### config.mk
export PLATFORM = asap7
export DESIGN_NAME = mult_share_arbiter
export DESIGN_NICKNAME = d
export VERILOG_FILES = /design/src/rtl/mult_arb_pkg.sv /design/src/rtl/rr_pick2.sv /design/src/rtl/mult_share_arbiter.sv
export SDC_FILE = /design/constraint.sdc
export NUM_CORES = 1
export LEC_CHECK = 0
export ABC_CLOCK_PERIOD_IN_PS = 250
export BUFFER_PORTS_ARGS = -buffer_cell BUFx2_ASAP7_75t_R
export CORE_MARGIN = 1.5
export CORE_UTILIZATION = 54
export CORNER = BC
export CTS_BUF_LIST = BUFx8_ASAP7_75t_R
export DETAILED_ROUTE_END_ITERATION = 16
export HOLD_SLACK_MARGIN = 15.0
export PLACE_DENSITY_LB_ADDON = 0.12
export SLEW_MARGIN = 20
export SYNTH_ARGS = -nofsm -noshare
export SYNTH_HDL_FRONTEND = slang
export SYNTH_HIERARCHICAL = 1
export SYNTH_MINIMUM_KEEP_SIZE = 0
export SYNTH_SLANG_ARGS = --single-unit
### constraint.sdc
# times in ps, capacitances in fF
create_clock -name clk -period 250 [get_ports clk]
set_clock_uncertainty 5 [all_clocks]
set_input_delay 25 -clock clk [delete_from_list [all_inputs] [get_ports clk]]
set_output_delay 25 -clock clk [all_outputs]
set_load 0.5 [all_outputs]
### src/rtl/mult_arb_pkg.sv
// rtl/mult_arb_pkg.sv - shared encodings and defaults for the multiplier share arbiter
package mult_arb_pkg;

   typedef enum logic [2:0] {
      ST_IDLE  = 3'd0,
      ST_ISSUE = 3'd1,
      ST_BLANK = 3'd2,
      ST_WAIT  = 3'd3,
      ST_RESP  = 3'd4
   } state_t;

   localparam logic REQ0 = 1'b0;
   localparam logic REQ1 = 1'b1;

   localparam int WIDTH_DEFAULT   = 3;
   localparam int TIMEOUT_DEFAULT = 16;
   localparam int CW_DEFAULT      = 5;

   function automatic logic [1:0] idx_onehot(input logic idx);
      return idx ? 2'b10 : 2'b01;
   endfunction

endpackage

### src/rtl/rr_pick2.sv
// rtl/rr_pick2.sv - combinational two-way round-robin picker
module rr_pick2
   import mult_arb_pkg::*;
(
   input  logic [1:0] req,
   input  logic       last,
   output logic       gnt_valid,
   output logic       gnt_idx
);

   // Under contention the requester that was not served last wins.
   always_comb begin
      gnt_valid = |req;
      if (req == 2'b11)
         gnt_idx = ~last;
      else if (req[REQ1])
         gnt_idx = REQ1;
      else
         gnt_idx = REQ0;
   end

endmodule

### src/rtl/mult_share_arbiter.sv
// rtl/mult_share_arbiter.sv - shares one start/done multiplier core between two requesters
module mult_share_arbiter
   import mult_arb_pkg::*;
#(
   parameter int WIDTH   = WIDTH_DEFAULT,
   parameter int TIMEOUT = TIMEOUT_DEFAULT,
   parameter int CW      = CW_DEFAULT
)(
   input  logic                 clk,
   input  logic                 reset,
   input  logic [1:0]           req,
   input  logic [WIDTH-1:0]     a0,
   input  logic [WIDTH-1:0]     b0,
   input  logic [WIDTH-1:0]     a1,
   input  logic [WIDTH-1:0]     b1,
   output logic [1:0]           ack,
   output logic [1:0]           rsp_valid,
   output logic [2*WIDTH-1:0]   rsp_product,
   output logic                 rsp_err,
   output logic                 busy,
   output logic [WIDTH-1:0]     mul_a,
   output logic [WIDTH-1:0]     mul_b,
   output logic                 mul_start,
   input  logic                 mul_done,
   input  logic [2*WIDTH-1:0]   mul_product
);

   state_t          state, state_next;
   logic            owner;
   logic            last;
   logic [CW-1:0]   cnt;
   logic            gnt_valid;
   logic            gnt_idx;
   logic            expired;

   rr_pick2 u_pick (
      .req       (req),
      .last      (last),
      .gnt_valid (gnt_valid),
      .gnt_idx   (gnt_idx)
   );

   assign expired = (cnt == CW'(TIMEOUT - 1));

   always_ff @(posedge clk or negedge reset) begin
      if (!reset)
         state <= ST_IDLE;
      else
         state <= state_next;
   end

   always_comb begin
      state_next = state;
      case (state)
         ST_IDLE:  if (gnt_valid) state_next = ST_ISSUE;
         ST_ISSUE: state_next = ST_BLANK;
         ST_BLANK: state_next = ST_WAIT;
         ST_WAIT:  if (mul_done || expired) state_next = ST_RESP;
         ST_RESP:  state_next = ST_IDLE;
         default:  state_next = ST_IDLE;
      endcase
   end

   // Outputs are registered on the transition into the state that presents them.
   always_ff @(posedge clk or negedge reset) begin
      if (!reset) begin
         owner       <= REQ0;
         last        <= REQ1;
         cnt         <= '0;
         ack         <= 2'b00;
         rsp_valid   <= 2'b00;
         rsp_product <= '0;
         rsp_err     <= 1'b0;
         busy        <= 1'b0;
         mul_a       <= '0;
         mul_b       <= '0;
         mul_start   <= 1'b0;
      end else begin
         ack       <= 2'b00;
         rsp_valid <= 2'b00;
         mul_start <= 1'b0;
         busy      <= (state_next != ST_IDLE);
         case (state)
            ST_IDLE: begin
               if (gnt_valid) begin
                  owner     <= gnt_idx;
                  mul_a     <= gnt_idx ? a1 : a0;
                  mul_b     <= gnt_idx ? b1 : b0;
                  mul_start <= 1'b1;
                  ack       <= idx_onehot(gnt_idx);
                  cnt       <= '0;
               end
            end
            ST_WAIT: begin
               cnt <= cnt + 1'b1;
               if (mul_done) begin
                  rsp_product <= mul_product;
                  rsp_err     <= 1'b0;
                  rsp_valid   <= idx_onehot(owner);
               end else if (expired) begin
                  rsp_product <= '0;
                  rsp_err     <= 1'b1;
                  rsp_valid   <= idx_onehot(owner);
               end
            end
            ST_RESP: begin
               last        <= owner;
               rsp_err     <= 1'b0;
               rsp_product <= '0;
            end
            default: ;
         endcase
      end
   end

endmodule

[Yosys cells after proc, flatten, opt, wreduce, memory -nomap -nowiden]
Index checks and enable logic that the tools add are counted.
Cells by class
  add/sub/neg operators: 1
  equal/unequal tests: 8
  mux-type cells: 24
  bitwise logic cells: 1
  reduce and logical (&&, ||, !) cells: 9
Operators with widths (number)
  2-bit 2-to-1 mux: 7
  3-bit 2-to-1 mux: 4
  6-bit 2-to-1 mux: 2
  3-bit case mux with 4 select lines: 1
  6-bit case mux with 2 select lines: 1
  5-bit case mux with 2 select lines: 1
  3-bit by 2-bit equality test with 1-bit output, second input constant: 2
  1-bit 2-to-1 mux: 6
  2-bit AND reduction: 3
  5-bit by 1-bit adder with 5-bit output, second input constant: 1
  5-bit by 4-bit equality test with 1-bit output, second input constant: 1
  5-bit 2-to-1 mux: 1
  2-bit nonzero test: 2
  3-bit by 1-bit equality test with 1-bit output, second input constant: 1
  3-bit equality test, second input constant: 1
  3-bit logical NOT: 1
  3-bit != test, second input constant: 1
  3-bit nonzero test: 1
  2-bit equality test, second input constant: 1
  2-bit != test, second input constant: 1
  1-bit case mux with 2 select lines: 1
  2-bit OR reduction: 1
  1-bit logical OR: 1
  1-bit NOT: 1
Word-level totals
  register bits: 29
  input bits: 23
  output and inout bits: 19
  logic and storage cells: 55

[Longest topological paths before layout]
Gate-level depths: netlist of the first run.
  depth in word-level cells: 5
  mapped depth: 8
  depth with buffers taken out: 7

[Hierarchy]
Netlist of the first run, hierarchy kept.
By module, submodules not included
  mult_share_arbiter: instances 1, cells an instance 134, area each 19.523 µm², seq. area each 10.993 µm²
  rr_pick2: instances 1, cells an instance 3, area each 0.262 µm², seq. area each 0.000 µm²

[Worst setup path after synthesis of the first run]
Ideal clock, no wire load.
  path kind: flip-flop to flip-flop
  from: register state[1]
  to: register cnt[4]
  setup time: 14.9 ps
  data arrival time: 160.2 ps
  data required time: 230.1 ps
  path slack: 69.9 ps
  cell stages (with the launch flop): 8
  path buffers: 1
  clock period less this slack: 180.1 ps
  cells stage by stage: DFFASRHQNx1 NAND2x2 OR3x1 BUFx4f INVx8 AOI21x1 AO21x1 AO32x1
On the way
  word-level cells in the longest chain between the ends: 3
  elaborated cells on any way between the ends: 6
  those cells by class: 2 x eq/ne; 1 x mux; 3 x reduce/logical
Ends and longest elaborated chain
  from (decl): RTL line mult_share_arbiter.sv:28  | state_t state, state_next;
  from (signal assigned): RTL line mult_share_arbiter.sv:49  | state <= state_next;
  3-bit by 2-bit equality test with 1-bit output / 3-bit logical NOT (equally long branches): RTL line mult_share_arbiter.sv:83  | case (state)
  2-bit nonzero test (no source line) / 2-bit != test (equally long branches)
  2-bit AND reduction (no source line)
  to (signal assigned): RTL line mult_share_arbiter.sv:95  | cnt <= cnt + 1'b1;
  to (decl): RTL line mult_share_arbiter.sv:31  | logic [CW-1:0] cnt;
Several ways; a longest one is shown, not always the timed one.
A chain may end at the register's enable or synchronous reset.

[Worst setup path after layout of the first run]
  from: register cnt[1]
  to: register rsp_product[3]
On the way
  word-level cells in the longest chain between the ends: 3
Ends and longest elaborated chain
  5-bit by 4-bit equality test with 1-bit output: RTL line mult_share_arbiter.sv:43  | assign expired = (cnt == CW'(TIMEOUT - 1));
  3-bit != test (no source line)
  2-bit AND reduction (no source line)
  to (signal assigned): RTL line mult_share_arbiter.sv:97  | rsp_product <= mul_product;
  to (decl): RTL line mult_share_arbiter.sv:18  | output logic [2*WIDTH-1:0] rsp_product,
No other way between the ends.

==> results of run 1 <==
Yosys cell counts (2+ instances only):
cell and number:
NAND2x1 7, INVx1 36, OR2x2 2, AO32x1 10, OA211x2 8, NOR2x1 4, AO21x1 6, OA21x2 5
AND2x2 6, BUFx2 2, DFFASRHQNx1 29, AOI21x1 8, OR3x1 5
cells by family (layout without fill, tap and decap cells):
group,Yosys count,count (layout),share of synthesized area
AO/OA/AOI/OAI,37,37,0.206
buffers and inverters,42,124,0.108
flip-flops,29,29,0.556
other,1,29,0.00221
AND/OR/NAND/NOR,28,28,0.129
critical path: stages (launching register included):
cell,delay (ps)
DFFASRHQNx1,49
OR4x2,40
OR4x1,27
OA211x2,34
AO32x1,25
BUFx2,14
sequential cells by signal, summed over array words and instances (netlist names):
name / count
rsp_product: 6
cnt: 5
mul_a: 3
mul_b: 3
state: 3
ack: 2
rsp_valid: 2
busy: 1
last: 1
mul_start: 1
owner: 1
rsp_err: 1
report_power, final:
part,internal (W),switching [W]
sequential,0.000262,0.0000536
combinational,0.000188,0.000163
clock,0.000127,0.0000625
worst paths after layout:
| path | start | endpoint | depth (start not counted) |
|---|---|---|---|
| worst max-delay path | cnt[1] | rsp_product[3] | 5 |
| worst min-delay path | req[1] | busy | 3 |
| worst max register to register | cnt[1] | rsp_product[3] | 5 |
| worst min register to register | mul_b[1] | mul_b[1] | 1 |
| max in group asynchronous | reset | rsp_product[0] | 5 |
| min in group asynchronous | reset | last | 5 |
timing repair:
action                                 in CTS  in global routing
endpoints found under the hold margin      42                  1
gates resized for setup                     0                  0
hold buffers                               35                  1
metal layers:
metal | vias up | routed length (um) | part of all wire
M1 | 631 | - | -
M2 | 838 | 124 | 0.29
M3 | 120 | 229 | 0.53
M4 | 33 | 53 | 0.12
M5 | 0 | 25 | 0.058
M6 | 0 | 0 | 0
M7 | - | 0 | 0
cell type report:
cell class / instances / area (sq um)
clock buffer: 7 / 1.22
clock inverter: 1 / 0.0583
fill: 140 / 5.12
inverter: 38 / 1.78
multi-input combinational: 65 / 6.62
sequential: 29 / 11.0
tap: 42 / 1.22
tie: 29 / 1.27
timing repair buffer: 78 / 5.70
stage by stage:
stage / cells / hold WS [ps] / cell area, sq um / total power, W / utilization
after CTS: 288 / 15.5 / 28.8 / 0.000854 / 0.847
after floorplan: 165 / -5.79 / 21.0 / 0.000546 / -
final: 289 / 19.7 / 28.9 / 0.000856 / 0.849
after global routing: 289 / 19.1 / 28.9 / 0.000884 / 0.849
after detailed placement: 245 / 34.6 / 25.0 / 0.000628 / 0.734
after global placement: 245 / 34.0 / 25.0 / 0.000619 / 0.734
==> run summary, run 1 <==
The run finished with clean final reports. The global-route wire length before repair came out at 696 um. The warning count from the yosys run is 33. The clock-pin slew on the worst setup and hold paths is roughly 9.9 ps. In this run the remaining antenna-violating nets after routing total 0.

The worst setup path is captured at a flop. The fraction of synthesized cell area taken by the top area cell type came out at 0.556. The final cycle utilization of the critical path is 0.797.

The M2 layer usage reported by global route is 0.127. The number of buffers on the longest clock path is 2. The tree is rooted in a BUFx8.

The maximum net fanout on the critical path is 7. The row count is 21. The peak supply drop is 9.00 mV.

The tightest min-delay check is of the input pin to flop type. After routing, the total negative slack on setup checks comes to 0 ps. The top cell types in the final layout, fill and taps aside, are BUFx2, INVx1, DFFASRHQNx1, TIEHIx1, AO32x1. The clock tree from TritonCTS is built. In this run the count of I/O pins placed on the die edge is 42. The number of vias in the routed layout came out at 1622. The number of different library cells used by synthesis comes to 22. In the global route stage, M3 resource usage came out at 0.150. The placer congestion estimate is 0.488. The number of global-route vias before repair is ~1600. The clock network latency to the later pin of the worst-skew pair came out at approximately 35 ps.

The transition time of the tightest slew-check pin came out at 88.7 ps. The post-detailed-route via-to-cell ratio is 5.61. The share of synthesized flip-flops with an asynchronous set or reset is 1.00. The largest area contributor in the netlist is DFFASRHQNx1. The number of failing setup endpoints in the final timing report came out at 0. The final critical-path required period is 199 ps. The final HPWL from detailed placement came out at about 290 um.

The relative max-transition margin is 0.723. In this run the horizontal extent of the chip is 9.05 um. The total leakage power is 13.4 nW. The minimum setup slack in the final design is approximately 51 ps.

The count of TritonRoute iterations in the first routing pass came out at 4. Of the synthesized area, sequential elements account for 0.556. The overall die height came out at 9.05 um. Global routing finished with a remaining overflow of 0. Power spread over the standard cell area amounts to 29700 nW/um^2. The number of setup buffers added after CTS is 0. The final net count came out at 269. For the worst setup path, the data required time is between 200 and 300 ps.

The count of port buffers added during placement came out at between 40 and 50. The violation count after the first detailed-routing iteration came out at 11. The initial core utilization came out at 0.582.

The reg2reg setup slack came out at a little over 50 ps. The floorplan core area came out at 34.0 sq um. The post-synthesis average cell area came out at 0.144 sq um. The repair_antennas step left the layout with diodes totalling 0.

The worst setup path is launched from a flop. Setup repair after global routing left no endpoint under its margin. The reported max-cap violation count came out at 0.

By area the synthesized netlist is led by DFFASRHQNx1, INVx1, AO32x1, AOI21x1, OA211x2. The count of final hold-check violations came out at 0. The pre-CTS setup slack is about 58 ps. The average wire length per cell after detail routing is 1.49 um. The data arrival time of the critical path came out at 226 ps. Synthesis produced a netlist whose cell count is 137. The global routing stage identified its most utilized layer as M3. CTS built an H-tree with a depth of 2.

Static timing analysis puts the maximum clock frequency at roughly 5000 MHz. The count of pins over their slew limit is 0. The share of final-layout standard cells stronger than drive strength 1 is 0.449. The pin count of the biggest net entering global routing is 29. The netlist area before placement came out at 19.8 sq um. The synthesis-stage register bit count came out at 29. The sink count of the clock tree came out at 29. The critical path is of the flop to flop type. The area growth from synthesis to layout is 45.9%. For this run, global-route usage on M4 was measured as 0.0318. The dominant synthesized flop cell is DFFASRHQNx1. Across every metal layer, demand over resource in global routing totals 0.0688. The final wirelength came out at between 400 and 500 um.

The library cell used most frequently in the layout, excluding fill and tap cells, is BUFx2. The DRC violations left came out at 0. In this run, CTS created clock tree buffers numbering 5. The overall die area is roughly 82 sq um.
Note: power is estimated with default switching activity, not from simulation.
==> inputs of run 2 (changes only) <==
Settings changed: ABC_AREA set to 1, ABC_CLOCK_PERIOD_IN_PS 250 to 180, CORE_UTILIZATION 54 to 50.
Clock period 250 ps to 180 ps, I/O delays scaled along.
==> run summary, run 2 <==
The number of distinct library cells after synthesis is 23 (+4.5%). The number of setup buffers added after CTS came out at 0 (unchanged). The dominant synthesized flop cell is DFFASRHQNx1. The pre-CTS setup slack came out at 13.7 ps (-44.3 ps). The initial core utilization came to 0.522 (-0.0600). TritonCTS built the clock tree.

The flow ran to the end, and the final reports show no timing, DRC or antenna violations. Setup repair after global routing left no endpoint under its margin. The netlist area before placement is 20.7 sq um (+4.4%). The count of antenna-violating nets left after detailed routing came out at 0 (unchanged). The tree is rooted in a BUFx8. The share of final-layout standard cells stronger than drive strength 1 is 0.431 (-0.0186).

The startpoint identified for the worst register-to-register timing path is state[0]. The reported max-cap violation count came out at 0 (unchanged). The clock network latency to the later pin of the worst-skew pair is 35 ps (about the same). The overall track demand over capacity in global routing was 0.0623 (-0.00651).

The reg2reg setup slack came out at 10 ps (-41 ps). The commonest cells after synthesis are INVx1, DFFASRHQNx1, AO21x1. The warning count from the yosys run came out at 33 (unchanged).

Leaving out fill and tap cells, the most frequent cell in the layout is BUFx2. The fraction of power spent switching nets was 0.356 (+0.0299). The remaining global-route overflow is 0 (unchanged). The number of flip-flops in the largest register came to 6 (unchanged). The row count was 23 (+9.5%). The count of pins over their slew limit is 0 (unchanged). The critical path starts at state[0]. The DRC violations left is 0 (unchanged). The diode insertion count for antenna repair came to 0 (unchanged). The post-CTS resize count is 0 (unchanged). The endpoint identified for the worst register-to-register timing path is cnt[2]. The terminating pin of the worst hold path is mul_b[1]. The number of cells traversed by the worst register-to-register path came to 5 (unchanged).

The violation count after the first detailed-routing iteration is 3 (-8). The overall power after layout was 0.00113 W (+32%). The synthesized netlist cell count came out at 146 (+6.6%). The number of hold buffers added after CTS is 37 (+5.7%). The power density normalized to cell area came out at 37700 nW/um^2 (+27%). The clock-pin slew on the worst setup and hold paths came to 11 ps (about the same). The global-route wire length before repair is 711 um (+2.2%). The transition time of the tightest slew-check pin came out at 89.8 ps (+1.08 ps). The overall die height came to 9.43 um (+4.1%). The chip width came out at 9.43 um (+4.1%). The number of cells traversed by the worst hold path came out at 4 (+1).

The total net switching power came out at 0.000403 W (+44%). The number of buffers on the longest clock path is 2 (unchanged). STA classifies the critical path startpoint as a flop.

The H-tree level count is 2 (unchanged). The final critical-path required period is 170 ps (-29.3 ps). The final net count is 282 (+4.8%). The library cells used most frequently in the layout, excluding fill and tap cells, are BUFx2, INVx1, DFFASRHQNx1, TIEHIx1, AO21x1. The floorplan core area is 39.6 sq um (+16%).

The sequential fraction of the synthesis area came out at 0.532 (-0.0235). The average wire length per cell after detail routing is 1.37 um (-8.4%). The register with the most flip-flops in the final layout is rsp_product.

The total I/O pin count is 42 (unchanged). The final total negative setup slack is 0 ps (unchanged). The post-detailed-route via-to-cell ratio is 5.22 (-7.0%). From synthesis to final layout, the design area changed by 45.3%.

The min-delay analysis places its worst path in the category input pin to flop. In this run the most critical hold path is launched from b1[1]. The minimum setup slack in the final design is 10.0 ps (-40.7 ps). The count of port buffers added during placement is 41 (unchanged). The total leakage power came out at 14.1 nW (+4.9%). The relative max-transition margin is 0.719 (-0.00338). The number of failing setup endpoints in the final timing report was 0 (unchanged). The proportion of power drawn by the clock network came out at 0.215 (-0.006). The share of synthesized flip-flops with an asynchronous set or reset came out at 1.00 (unchanged). The sink count of the clock tree is 29 (unchanged). The internal power is 0.000730 W (+26%). The number of global-route vias before repair came to 1562 (-1.6%). The portion of total power attributed to combinational logic is 0.418 (+0.008). The overall die area came out at 88.9 sq um (+8.5%). The peak supply drop is 11.6 mV (+29%).

The type of destination of the critical path is a flop. The count of final hold-check violations is 0 (unchanged). The largest registers in the layout are rsp_product (6), cnt (5). The portion of total power attributed to sequential cells came out at 0.367 (about the same). The final wirelength is 418 um (-3.0%). The required time reported for the critical path endpoint came out at 196 ps (-81 ps).

The count of TritonRoute iterations in the first routing pass is 3 (-1). The synthesis-stage register bit count is 29 (unchanged). The post-synthesis average cell area is 0.142 sq um (-2.0%). The final cycle utilization of the critical path is 0.944 (+0.147). The data arrival time of the critical path was 186 ps (-40 ps). The fmax was 5880 MHz (+17%). By startpoint and endpoint, the worst setup path is classified as flop to flop.

The CTS buffer count came to 5 (unchanged). The largest total area in the synthesized netlist belongs to DFFASRHQNx1. The fraction of synthesized cell area taken by the top area cell type came out at 0.532 (-0.0235). The placer congestion estimate was 0.513 (+5.2%). By instance count, the leading cell after synthesis is INVx1. After synthesis, the cell types taking the most area are DFFASRHQNx1, AO21x1, INVx1, AND2x2, NAND2x1. The final HPWL from detailed placement came out at 310 um (+6.2%). The pin count of the biggest net entering global routing is 29 (unchanged). The number of vias in the routed layout is 1598 (-1.5%).

The maximum net fanout on the critical path was 7 (unchanged).
run 2: critical path: stages (launching register included):
cell	delay (ps)
DFFASRHQNx1	49
NOR2x1	23
NAND2x2	20
INVx1	22
AND3x1	23
AO21x1	13
run 2: worst max-delay path by stage:
stage | slack [ps] | to | cells after the start
floorplan | 14 | rsp_err | 5
global placement | 16 | cnt[1] | 5
detailed placement | 14 | cnt[2] | 5
CTS | 11 | cnt[2] | 5
global route | 4 | cnt[2] | 5
finish | 10 | cnt[2] | 5
run 2: power by group through the flow:
stage / clock [W] / combinational, W / sequential [W]
floorplan: 0 / 0.000347 / 0.000413
global placement: 0 / 0.000445 / 0.000418
detailed placement: 0 / 0.000453 / 0.000421
CTS: 0.000245 / 0.000477 / 0.000417
global route: 0.000252 / 0.000501 / 0.000421
finish: 0.000244 / 0.000474 / 0.000416
run 2: final cells by class:
type | instances | area, sq um
flip-flops and latches | 29 | 11.0
fillers | 204 | 9.55
multi-input cells | 80 | 7.87
repair buffers | 80 | 5.86
inverters | 34 | 1.52
well taps | 46 | 1.34
tie cells | 29 | 1.27
clock buffers | 6 | 1.05
clock inverters | 2 | 0.117
run 2: metal layers:
metal	track usage	vias to the layer above	wire, um
M7	0	-	0
M6	0	0	0
M5	0.0221	0	20
M4	0.0361	27	48
M3	0.134	93	213
M2	0.111	839	136
M1	-	639	-
run 2: cell families (layout without fill, tap and decap cells):
family / Yosys count / after routing / synth area share
DFF: 29 / 29 / 0.532
other: 1 / 29 / 0.00212
xor gates and xnor gates: 1 / 1 / 0.00776
buffers and inverters: 36 / 122 / 0.0847
AOI/OAI and AO/OA: 34 / 34 / 0.167
and+or+nand+nor: 45 / 45 / 0.206
run 2: per-stage QoR:
step | hold slack, ps | utilization | instance area [sq um] | instances
after detailed placement | 28.8 | 0.661 | 26.2 | 261
after CTS | 15.6 | 0.759 | 30.0 | 306
after global placement | 28.7 | 0.661 | 26.2 | 261
after floorplan | -12.8 | - | 21.9 | 174
after global routing | 15.6 | 0.759 | 30.0 | 306
final | 15.8 | 0.759 | 30.0 | 306
==> inputs of run 3 (changes only) <==
Settings changed: SYNTH_HIERARCHICAL 1 to unset, SYNTH_MINIMUM_KEEP_SIZE 0 to unset.
==> run summary, run 3 <==
The final total negative setup slack was 0 ps (unchanged). The number of buffers on the longest clock path came to 2 (unchanged). The remaining global-route overflow came out at 0 (unchanged). Leaving out fill and tap cells, the most frequent cell in the layout is BUFx2. The portion of total power attributed to sequential cells came to 0.372 (+0.005). The count of fill cells added during filler insertion was 201 (-1.5%). The count of port buffers added during placement is 41 (unchanged). The DRC violations left was 0 (unchanged). The power density normalized to cell area is 39000 nW/um^2 (+3.2%). The internal power came out at 0.000752 W (+3.0%). The count of antenna-violating nets left after detailed routing is 0 (unchanged). The slowest stage of the critical path belongs to the cell DFFASRHQNx1. The final cycle utilization of the critical path came out at 0.969 (+0.0250). The total M4 wirelength after detailed routing was 34 um (-29%). The peak supply drop is 13.1 mV (+13%). The stage delay of the slowest cell on the critical path is 55 ps (+6 ps). The detailed-routed wire length on M3 was 229 um (+7.5%). The count of TritonRoute iterations in the first routing pass is 4 (+1). The most used flip-flop cell after synthesis is DFFASRHQNx1. In the layout the commonest cells are BUFx2, DFFASRHQNx1, TIEHIx1.

The largest registers in the layout are rsp_product (6), cnt (5). The overall die area is 90.6 sq um (+1.9%). The data arrival time of the critical path is 191 ps (+5 ps).

The sequential fraction of the synthesis area is 0.518 (-0.0146). The count of final hold-check violations was 0 (unchanged). The initial core utilization came to 0.528 (+0.00578). TritonCTS built the clock tree. The post-detailed-route via-to-cell ratio is 5.20 (-0.40%). The number of global-route vias before repair came out at 1651 (+5.7%). The sequential cell area came out at 11.0 sq um (unchanged).

The pin count of the biggest net entering global routing is 29 (unchanged). The chip width came to 9.52 um (+0.95%). The number of setup buffers added after CTS came out at 0 (unchanged). The type of destination of the critical path is a flop. The CTS buffer count came to 5 (unchanged). The cell at the root of the clock tree is BUFx8. The final wirelength was 432 um (+3.3%). The largest total area in the synthesized netlist belongs to DFFASRHQNx1. The area used by multi-input combinational logic came out at 8.63 sq um (+9.6%). The average wire length per cell after detail routing came out at 1.40 um (+2.7%). Signal routing reaches up to M5. The share of synthesized flip-flops with an asynchronous set or reset is 1.00 (unchanged). The fmax is 5730 MHz (-2.6%).

The row count came to 23 (unchanged). The relative max-transition margin is 0.704 (-0.0152). The number of vias in the routed layout came to 1602 (+0.25%). The fraction of power spent switching nets came out at 0.382 (+0.0257). The final net count is 286 (+1.4%). The critical path in this run is classified as flop to flop. The floorplan core area came out at 40.2 sq um (+1.7%). The post-synthesis average cell area came to 0.153 sq um (+8.0%). The required time reported for the critical path endpoint is 196 ps (about the same). The portion of total power attributed to combinational logic came out at 0.457 (+0.039). The dominant cell type by count on the critical path is NAND2x2. The min-delay analysis places its worst path in the category input pin to flop. The sum of routed wire segments on M2 came to 151 um (+11%). The proportion of power drawn by the clock network was 0.170 (-0.045).

The netlist area before placement is 21.2 sq um (+2.8%). The total leakage power is 14.7 nW (+4.6%). The total net switching power was 0.000464 W (+15%).

The overall power after layout came to 0.00122 W (+7.3%). The overall die height is 9.52 um (+0.95%). The minimum hold slack is 16.5 ps (+0.723 ps).

The post-CTS resize count came to 0 (unchanged). The number of failing setup endpoints in the final timing report is 0 (unchanged). The count of pins over their slew limit came to 0 (unchanged). The placer congestion estimate came out at 0.526 (+2.4%). The global-route wire length before repair is 731 um (+2.8%).

The final HPWL from detailed placement is 311 um (+0.48%). The synthesized netlist cell count came to 139 (-4.8%). The number of flip-flops in the largest register is 6 (unchanged). The fraction of synthesized cell area taken by the top area cell type is 0.518 (-0.0146).

The flow ran to the end, and the final reports show no timing, DRC or antenna violations. The total I/O pin count was 42 (unchanged). The H-tree level count came out at 2 (unchanged). The signal on the critical path passes through AND2x4 -> NAND2x2 -> NOR2x2 -> INVx2 -> AOI22x1 -> NAND2x2 -> BUFx2.

The final critical-path required period came out at 174 ps (+4.49 ps). rsp_product holds more flip-flops than any other register. The number of distinct library cells after synthesis is 21 (-8.7%).

The maximum net fanout on the critical path came out at 5 (-2). The violation count after the first detailed-routing iteration is 16 (+13). The diode insertion count for antenna repair came out at 0 (unchanged). The warning count from the yosys run is 1 (-97%). The sink count of the clock tree was 29 (unchanged).

The reported max-cap violation count is 0 (unchanged). From synthesis to final layout, the design area changed by 46.9%. In the post-synthesis netlist, the biggest area contributors are DFFASRHQNx1, OAI21x1, NAND2x2, INVx1, NAND2x1. The synthesis-stage register bit count was 29 (unchanged). The clock network latency to the later pin of the worst-skew pair is 34 ps (about the same). The transition time of the tightest slew-check pin came out at 94.6 ps (+4.85 ps). Setup repair after global routing left no endpoint under its margin.

The overall track demand over capacity in global routing came out at 0.0642 (+0.00184). STA classifies the critical path startpoint as a flop. The clock-pin slew on the worst setup and hold paths came out at 9 ps (about the same). The most common cell in the synthesized netlist is DFFASRHQNx1. The share of final-layout standard cells stronger than drive strength 1 was 0.447 (+0.0158). In the synthesized netlist, the cells that appear most often are DFFASRHQNx1, INVx1, OAI21x1.
==> run 3: changes by cell type after synthesis, moves of 4 or more <==
cell	before	now
AND2x2	15	4
NAND2x2	1	9
AO21x1	18	6
INVx1	32	28
AOI22x1	0	4
NOR2x1	5	10
OAI21x1	9	14
==> run 3: path summary, 6_finish.rpt <==
kind                                 from              to  slack [ps]  cells after the start
setup / recovery                 state[0]        mul_a[0]           6                      7
setup reg to reg                 state[0]        mul_a[0]           6                      7
min in group asynchronous           reset            last          18                      5
max in group asynchronous           reset          cnt[0]         108                      5
hold / removal             mul_product[5]  rsp_product[5]          17                      5
hold reg to reg            rsp_product[5]  rsp_product[5]          34                      1
==> run 3: cell type report <==
class,count,share of cell area
Tie cell,29,0.0407
Tap cell,46,0.0430
Multi-Input combinational cell,77,0.277
Sequential cell,29,0.352
Clock inverter,1,0.00187
Timing Repair Buffer,91,0.214
Inverter,30,0.0435
Clock buffer,5,0.0280
==> run 3: cell families after synthesis <==
kind of cell	count (synthesis)	share of synthesized area
and+or+nand+nor	47	0.239
other	1	0.00206
DFF	29	0.518
buffers and inverters	32	0.0741
AOI/OAI and AO/OA	30	0.167
==> run 3: per-layer routing <==
| metal | GRT usage | up-vias |
|---|---|---|
| M1 | - | 643 |
| M2 | 0.121 | 854 |
| M3 | 0.140 | 82 |
| M4 | 0.0255 | 23 |
| M5 | 0.0251 | 0 |
| M6 | 0 | 0 |
| M7 | 0 | - |
==> run 3: metrics by stage <==
step	cell area [sq um]	utilization	setup WS (ps)	instances
2_1_floorplan	22.5	-	12.7	167
3_3_place_gp	26.8	0.667	15.7	255
3_5_place_dp	26.8	0.667	11.7	255
4_1_cts	31.2	0.775	5.72	308
5_1_grt	31.2	0.775	0.301	308
6_report	31.2	0.775	5.54	308
==> run 3: power by group through the flow <==
stage	Combinational (W)	Clock [W]	Sequential (W)
after CTS	0.000557	0.000210	0.000453
after floorplan	0.000379	0	0.000450
after global routing	0.000587	0.000217	0.000459
after detailed placement	0.000500	0	0.000457
after global placement	0.000492	0	0.000453
final	0.000556	0.000207	0.000453
==> run 3: timing repair <==
item                                    4_1_cts  5_1_grt
hold buffers                                 47        0
endpoints found under the setup margin        0        0
endpoints found under the hold margin        48        0
==> run 3: worst max-delay path, delay by kind of cell, from the launching register on <==
kind                   cells  cell delay, ps
AO/OA/AOI/OAI              1              13
buffers and inverters      2              30
AND/OR/NAND/NOR            4              57
flip-flops                 1              55
